===== config.mk =====
export PLATFORM = asap7
export DESIGN_NAME = ascon_block_feeder_flat
export DESIGN_NICKNAME = d
export VERILOG_FILES = /design/src/rtl/ascon_block_feeder_pkg.sv /design/src/rtl/ascon_block_feeder_if.sv /design/src/rtl/ascon_pad_gen.sv /design/src/rtl/ascon_block_feeder.sv /design/src/flat_wrapper.sv
export SDC_FILE = /design/constraint.sdc
export NUM_CORES = 1
export LEC_CHECK = 0
export BUFFER_PORTS_ARGS = -buffer_cell BUFx2_ASAP7_75t_R
export CAP_MARGIN = 40
export CORE_ASPECT_RATIO = 0.75
export CORE_MARGIN = 1
export CORE_UTILIZATION = 55
export CORNER = WC
export DETAILED_ROUTE_END_ITERATION = 16
export GPL_ROUTABILITY_DRIVEN = 0
export GPL_TIMING_DRIVEN = 0
export HOLD_SLACK_MARGIN = 8.0
export PLACE_DENSITY = 0.81
export REMOVE_ABC_BUFFERS = 1
export SYNTH_ARGS = -nofsm -noshare
export SYNTH_HDL_FRONTEND = slang
export SYNTH_SLANG_ARGS = --single-unit

===== constraint.sdc =====
# times in ps, capacitances in fF
create_clock -name clk_i -period 1850 [get_ports clk_i]
set_input_delay 277.5 -clock clk_i [delete_from_list [all_inputs] [get_ports clk_i]]
set_output_delay 277.5 -clock clk_i [all_outputs]
set_load 3 [all_outputs]

===== src/rtl/ascon_block_feeder_pkg.sv =====
// Shared types and constants for the ASCON block feeder and its padding helper.
package ascon_cfg;

   localparam int         RATE_BYTES_DEF = 8;
   localparam logic [7:0] PAD_BYTE       = 8'h80;

   typedef enum logic [1:0] {
      IDLE,
      COLLECT,
      EMIT,
      PAD
   } feeder_state_e;

   typedef enum logic {
      SEG_AD,
      SEG_TEXT
   } seg_e;

endpackage


===== src/rtl/ascon_block_feeder_if.sv =====
// Word-stream input and block output bundle of the feeder; master is the feeder side.
interface ascon_block_feeder_if #(
   parameter int RATE_BYTES = 8
) ();

   logic                    in_valid_i;
   logic                    in_ready_o;
   logic [31:0]             in_data_i;
   logic                    in_last_i;
   logic [2:0]              in_bytes_i;
   logic                    blk_valid_o;
   logic                    blk_ready_i;
   logic [RATE_BYTES*8-1:0] blk_data_o;
   logic                    blk_is_text_o;
   logic                    blk_last_o;

   modport master (
      input  in_valid_i, in_data_i, in_last_i, in_bytes_i, blk_ready_i,
      output in_ready_o, blk_valid_o, blk_data_o, blk_is_text_o, blk_last_o
   );

   modport slave (
      output in_valid_i, in_data_i, in_last_i, in_bytes_i, blk_ready_i,
      input  in_ready_o, blk_valid_o, blk_data_o, blk_is_text_o, blk_last_o
   );

endinterface


===== src/rtl/ascon_pad_gen.sv =====
// ASCON 10* padding: keeps bytes below off_i, puts 0x80 at off_i, zeroes the rest.
module ascon_pad_gen
   import ascon_cfg::*;
#(
   parameter int RATE_BYTES = RATE_BYTES_DEF
) (
   input  logic [$clog2(RATE_BYTES+1)-1:0] off_i,
   input  logic [RATE_BYTES*8-1:0]         data_i,
   output logic [RATE_BYTES*8-1:0]         data_o
);

   localparam int CW = $clog2(RATE_BYTES + 1);

   genvar gi;
   generate
      for (gi = 0; gi < RATE_BYTES; gi++) begin : g_byte
         localparam logic [CW-1:0] IDX = CW'(gi);
         assign data_o[RATE_BYTES*8-1-8*gi -: 8] =
            (IDX < off_i)  ? data_i[RATE_BYTES*8-1-8*gi -: 8] :
            (IDX == off_i) ? PAD_BYTE : 8'h00;
      end
   endgenerate

endmodule


===== src/rtl/ascon_block_feeder.sv =====
// Packs AD/text words into padded rate blocks for the ASCON core.
// Optional blk_bytes_o message-byte count: define ASCON_BLOCK_BYTE_CNT_EN.
module ascon_block_feeder
   import ascon_cfg::*;
#(
   parameter int RATE_BYTES = RATE_BYTES_DEF
) (
   input  logic                 clk_i,
   input  logic                 rst_n_i,
   input  logic                 start_i,
   input  logic                 ad_empty_i,
   input  logic                 text_empty_i,
   ascon_block_feeder_if.master bus_if,
`ifdef ASCON_BLOCK_BYTE_CNT_EN
   output logic [$clog2(RATE_BYTES+1)-1:0] blk_bytes_o,
`endif
   output logic                 last_ad_block_o,
   output logic                 last_text_block_o,
   output logic                 busy_o,
   output logic                 done_o
);

   localparam int                      CW      = $clog2(RATE_BYTES + 1);
   localparam int                      BW      = RATE_BYTES * 8;
   localparam logic [CW-1:0]           FULL    = CW'(RATE_BYTES);
   localparam logic [BW-1:0]           PAD_BLK = {PAD_BYTE, {(BW-8){1'b0}}};

   feeder_state_e state_q, state_d;
   seg_e          seg_q, seg_d;
   logic          text_empty_q, text_empty_d;
   logic          pend_pad_q, pend_pad_d;
   logic          last_q, last_d;
   logic          done_q, done_d;
   logic [CW-1:0] cnt_q, cnt_d;
   logic [BW-1:0] pack_q, pack_d;
   logic [CW-1:0] cnt_add, cnt_next;
   logic [BW-1:0] wr_blk, pad_blk;
   logic          pulse_ad, pulse_text;
`ifdef ASCON_BLOCK_BYTE_CNT_EN
   logic [CW-1:0] bytes_q, bytes_d;
`endif

   assign cnt_add  = bus_if.in_last_i ? CW'(bus_if.in_bytes_i) : CW'(4);
   assign cnt_next = cnt_q + cnt_add;

   // cnt_q is always word aligned, so each word slot is selected by an exact offset match.
   genvar gi;
   generate
      for (gi = 0; gi < RATE_BYTES / 4; gi++) begin : g_word
         assign wr_blk[BW-1-32*gi -: 32] = (cnt_q == CW'(4*gi)) ? bus_if.in_data_i
                                                               : pack_q[BW-1-32*gi -: 32];
      end
   endgenerate

   ascon_pad_gen #(.RATE_BYTES(RATE_BYTES)) u_pad_gen (
      .off_i  (cnt_next),
      .data_i (wr_blk),
      .data_o (pad_blk)
   );

   always_comb begin
      state_d      = state_q;
      seg_d        = seg_q;
      text_empty_d = text_empty_q;
      pend_pad_d   = pend_pad_q;
      last_d       = last_q;
      done_d       = 1'b0;
      cnt_d        = cnt_q;
      pack_d       = pack_q;
      pulse_ad     = 1'b0;
      pulse_text   = 1'b0;
`ifdef ASCON_BLOCK_BYTE_CNT_EN
      bytes_d      = bytes_q;
`endif
      case (state_q)
         IDLE: begin
            if (start_i) begin
               seg_d        = ad_empty_i ? SEG_TEXT : SEG_AD;
               text_empty_d = text_empty_i;
               pend_pad_d   = 1'b0;
               cnt_d        = '0;
               state_d      = (ad_empty_i && text_empty_i) ? PAD : COLLECT;
            end
         end
         COLLECT: begin
            if (bus_if.in_valid_i) begin
               cnt_d  = cnt_next;
               pack_d = pad_blk;
               if (bus_if.in_last_i || cnt_next == FULL) begin
                  state_d    = EMIT;
                  last_d     = bus_if.in_last_i && (cnt_next != FULL);
                  pend_pad_d = bus_if.in_last_i && (cnt_next == FULL);
`ifdef ASCON_BLOCK_BYTE_CNT_EN
                  bytes_d    = cnt_next;
`endif
               end
            end
         end
         EMIT, PAD: begin
            if (bus_if.blk_ready_i) begin
               cnt_d = '0;
               if (state_q == EMIT && pend_pad_q) begin
                  pend_pad_d = 1'b0;
                  state_d    = PAD;
               end else if (state_q == EMIT && !last_q) begin
                  state_d = COLLECT;
               end else if (seg_q == SEG_AD) begin
                  pulse_ad = 1'b1;
                  seg_d    = SEG_TEXT;
                  state_d  = text_empty_q ? PAD : COLLECT;
               end else begin
                  pulse_text = 1'b1;
                  done_d     = 1'b1;
                  state_d    = IDLE;
               end
            end
         end
         default: state_d = IDLE;
      endcase
   end

   always_ff @(posedge clk_i or negedge rst_n_i) begin
      if (!rst_n_i) begin
         state_q      <= IDLE;
         seg_q        <= SEG_AD;
         text_empty_q <= 1'b0;
         pend_pad_q   <= 1'b0;
         last_q       <= 1'b0;
         done_q       <= 1'b0;
         cnt_q        <= '0;
         pack_q       <= '0;
`ifdef ASCON_BLOCK_BYTE_CNT_EN
         bytes_q      <= '0;
`endif
      end else begin
         state_q      <= state_d;
         seg_q        <= seg_d;
         text_empty_q <= text_empty_d;
         pend_pad_q   <= pend_pad_d;
         last_q       <= last_d;
         done_q       <= done_d;
         cnt_q        <= cnt_d;
         pack_q       <= pack_d;
`ifdef ASCON_BLOCK_BYTE_CNT_EN
         bytes_q      <= bytes_d;
`endif
      end
   end

   assign bus_if.in_ready_o    = (state_q == COLLECT);
   assign bus_if.blk_valid_o   = (state_q == EMIT) || (state_q == PAD);
   assign bus_if.blk_data_o    = (state_q == EMIT) ? pack_q :
                                 (state_q == PAD)  ? PAD_BLK : '0;
   assign bus_if.blk_last_o    = (state_q == PAD) || ((state_q == EMIT) && last_q);
   assign bus_if.blk_is_text_o = bus_if.blk_valid_o && (seg_q == SEG_TEXT);
`ifdef ASCON_BLOCK_BYTE_CNT_EN
   assign blk_bytes_o          = (state_q == EMIT) ? bytes_q : '0;
`endif
   assign last_ad_block_o      = pulse_ad;
   assign last_text_block_o    = pulse_text;
   assign busy_o               = (state_q != IDLE);
   assign done_o               = done_q;

endmodule


===== src/flat_wrapper.sv =====
// flat-port wrapper written by rule: the top's interface ports become plain ports
module ascon_block_feeder_flat import ascon_cfg::*;
#(
   parameter int RATE_BYTES = RATE_BYTES_DEF
)
  (clk_i, rst_n_i, start_i, ad_empty_i, text_empty_i, last_ad_block_o, last_text_block_o, busy_o, done_o, bus_if_in_valid_i, bus_if_in_data_i, bus_if_in_last_i, bus_if_in_bytes_i, bus_if_blk_ready_i, bus_if_in_ready_o, bus_if_blk_valid_o, bus_if_blk_data_o, bus_if_blk_is_text_o, bus_if_blk_last_o);
  ascon_block_feeder_if #(.RATE_BYTES(RATE_BYTES)) bus_if_i ();
  input  logic clk_i;
  input  logic rst_n_i;
  input  logic start_i;
  input  logic ad_empty_i;
  input  logic text_empty_i;
  output logic last_ad_block_o;
  output logic last_text_block_o;
  output logic busy_o;
  output logic done_o;
  input wire logic [$bits(bus_if_i.in_valid_i)-1:0] bus_if_in_valid_i;
  input wire logic [$bits(bus_if_i.in_data_i)-1:0] bus_if_in_data_i;
  input wire logic [$bits(bus_if_i.in_last_i)-1:0] bus_if_in_last_i;
  input wire logic [$bits(bus_if_i.in_bytes_i)-1:0] bus_if_in_bytes_i;
  input wire logic [$bits(bus_if_i.blk_ready_i)-1:0] bus_if_blk_ready_i;
  output wire logic [$bits(bus_if_i.in_ready_o)-1:0] bus_if_in_ready_o;
  output wire logic [$bits(bus_if_i.blk_valid_o)-1:0] bus_if_blk_valid_o;
  output wire logic [$bits(bus_if_i.blk_data_o)-1:0] bus_if_blk_data_o;
  output wire logic [$bits(bus_if_i.blk_is_text_o)-1:0] bus_if_blk_is_text_o;
  output wire logic [$bits(bus_if_i.blk_last_o)-1:0] bus_if_blk_last_o;
  assign bus_if_i.in_valid_i = bus_if_in_valid_i;
  assign bus_if_i.in_data_i = bus_if_in_data_i;
  assign bus_if_i.in_last_i = bus_if_in_last_i;
  assign bus_if_i.in_bytes_i = bus_if_in_bytes_i;
  assign bus_if_i.blk_ready_i = bus_if_blk_ready_i;
  assign bus_if_in_ready_o = bus_if_i.in_ready_o;
  assign bus_if_blk_valid_o = bus_if_i.blk_valid_o;
  assign bus_if_blk_data_o = bus_if_i.blk_data_o;
  assign bus_if_blk_is_text_o = bus_if_i.blk_is_text_o;
  assign bus_if_blk_last_o = bus_if_i.blk_last_o;
  ascon_block_feeder #(.RATE_BYTES(RATE_BYTES)) u_core (.clk_i(clk_i), .rst_n_i(rst_n_i), .start_i(start_i), .ad_empty_i(ad_empty_i), .text_empty_i(text_empty_i), .bus_if(bus_if_i), .last_ad_block_o(last_ad_block_o), .last_text_block_o(last_text_block_o), .busy_o(busy_o), .done_o(done_o));
endmodule

==> impl_metrics.toml <==
[cells_and_area]
fin_nets = 708
diodes = 0
nFillCells = 650
final_util = 0.678
drive_gt1_frac = 0.296
synthToLayoutAreaGrowth_pct = 21.5

[synth]
synthTopCellsByArea = "DFFASRHQNx1, AND3x1, AO22x1"
syn-instance-count = 494
synth_top_area_cell = "DFFASRHQNx1"
ys_seq_area_frac = 0.425
ys_warn_count = 1
avgSynthCellArea_um2 = 0.135
synth_most_common_cell = "AND3x1"
ys_types = 38
ys_seq_elements = 75
synth_simple_gate_area_share = 0.212
synthFlopType = "DFFASRHQNx1"
yosysTopAreaCellShare = 0.425
synth_xor_xnor_area_share = 0.00959
synth_compound_area_frac = 0.258
synthArstFlopShare = 1.00
synth_common_cells = "AND3x1, DFFASRHQNx1, INVx1, AO21x1, BUFx2"
synth_fa_ha_area_frac = 0.00305
synth_comb_area_leader = "compound AO/OA/AOI/OAI gates"
netlist_area_um2 = 66.9

[worst_setup_path]
arrival_ps = 997
criticalPathCategory = "input pin to flip-flop"
crit_top_cell = "OA21x2"
cp.required_ps = 1914
path_cells = "BUFx2 -> NAND2x1 -> NOR2x1 -> FAx1 -> OR2x2 -> AO211x2 -> AND3x1 -> AO21x1 -> OA21x2 -> OA21x2"
endpoint_kind = "flip-flop"
crit_path_start_kind = "input pin"
slowest_stage = "AO21x1"
cp_max_fo = 20
critPathMaxStageDelay_ps = 129

[floorplanning]
core_um2 = 120
rows = 35
die_h_um = 11.6
die_x_um = 14.7
start_util = 0.558
top_level_ports = 115
fp.dieArea_um2 = 170

[power_and_ir_drop]
irDropWorstVdd_v = 0.000725
power_density_nw_per_um2 = 2480
power.leakage_uw = 0.839

[status]
outcome = "finished clean"

[cts]
cts_setup_buffers = 0
clkSinkCount = 75
hold_buffers = 0
root_buffer = "BUFx4"
clk_pin_slew_ps = 40
cts_resized = 0
clkLatencyLatePin_ps = 94
cts_made_buffers = 9
htree_levels = 3
cts_tree = "built"
cts.path.max_buffers = 2

[timing]
hold_viol = 0
period_needed_ps = 933
tightest_slew_ps = 263
finalSetupTns_ps = 0
fmax_mhz = 1070
period_share = 0.504
setup_violations = 0
slew-limit-headroom = 0.177
skew_ps = 5.74
drv_slew = 0
rsz0062_at_grt = "false"

[grt]
grt_use_total = 0.105
globalRouteOverflowTotal = 0
grt_pass1_vias = 4884
grt_start_max_net_pins = 35
grt_pass1_wl_um = 2310

[detailed_routing]
vias = 5336
dr_wl_m4_um = 199
wl_m2_um = 493
vias_per_cell = 7.22
wl_m3_um = 706
drt_iter0_markers = 177
post_drt_wl_per_cell_um = 1.99
totalWireLength_um = 1470
postRouteAntennaNets = 0
routed.top_layer = "M5"
drt_first_pass_iters = 4
route.detailed.drc = 0

[placed_design]
io_buffers = 114
place_hpwl_um = 1140

[hold_path]
hold_class = "flip-flop to flip-flop"

[flow_run]
maxCapViolCount = 0
## final timing paths
check                             startpoint                 to  slack, ps  cells after the start
max                         bus_if_in_last_i  u_core.pack_q[39]        917                     10
min                        u_core.pack_q[62]  u_core.pack_q[62]         86                      1
max reg2reg                  u_core.cnt_q[0]  u_core.pack_q[39]       1061                      8
min reg2reg                u_core.pack_q[62]  u_core.pack_q[62]         86                      1
max in group asynchronous            rst_n_i    u_core.cnt_q[0]       1506                      3
min in group asynchronous            rst_n_i   u_core.pack_q[6]        193                      1
## logic make-up after synthesis
logic type / count (synthesis)
flops: 75
compound gates: 144
other cells: 1
xor+xnor: 4
fa+ha+maj: 1
simple gates: 158
buf+inv: 111
## stage by stage
step	instance area (um2)	cells	power (uW)	setup WS, ps	hold slack [ps]
3_5_place_dp	79.4	723	177	827	87.3
5_1_grt	81.3	739	209	900	89.1
2_1_floorplan	67.2	530	149	970	83.6
4_1_cts	81.3	739	201	929	86.6
3_3_place_gp	77.6	714	171	834	86.0
6_report	81.3	739	202	917	86.4
## critical path: cells and delay by family
kind,cells,cell delay (ps)
AOI/OAI and AO/OA,4,306
buffers and inverters,1,53
and+or+nand+nor,4,241
adders and majority gates,1,115
## routing by layer
layer / track usage / up-vias
M1: - / 1966
M2: 0.241 / 2821
M3: 0.205 / 458
M4: 0.0330 / 91
M5: 0.0411 / 0
M6: 0 / 0
M7: 0 / -
## registers in the layout (all words and copies together) (netlist names)
register / flops
u_core.pend_pad_q: 1
u_core.state_q: 2
u_core.done_o: 1
u_core.text_empty_q: 1
u_core.seg_q: 1
u_core.last_q: 1
u_core.cnt_q: 4
u_core.pack_q: 64
## layout make-up
type                       count  area [um2]  area share
sequential                    75        28.4       0.350
clock buffer                  10        1.12      0.0138
tie                           75        3.28      0.0404
multi-input combinational    307        32.3       0.398
tap                           70        2.04      0.0251
clock inverter                 6       0.773     0.00951
timing repair buffer         123        10.1       0.124
inverter                      73        3.22      0.0396
## power breakdown
| group | internal, uW | switching [uW] | leakage, uW |
|---|---|---|---|
| clock network | 10.1 | 14.4 | 0.0284 |
| logic | 49.5 | 66.7 | 0.652 |
| registers | 51.0 | 9.24 | 0.159 |
| total | 111 | 90.3 | 0.839 |
## layout by cell type (no fill, tap or decap), drive strengths merged, types with 2 or more instances in the layout
cell type,instances
OA21,14
XNOR2,3
BUF,133
OAI21,9
AND3,77
AND2,12
AO221,2
NAND3,3
OAI22,5
AO211,6
OR3,12
NOR2,21
NAND2,25
OA211,12
OR4,2
OR2,2
AOI21,9
AOI22,2
AND4,3
INV,78
TIEHI,75
AO22,29
AO32,7
OA22,3
AO21,42
DFFASRHQN,75
Power figures use the tool's default switching activity.
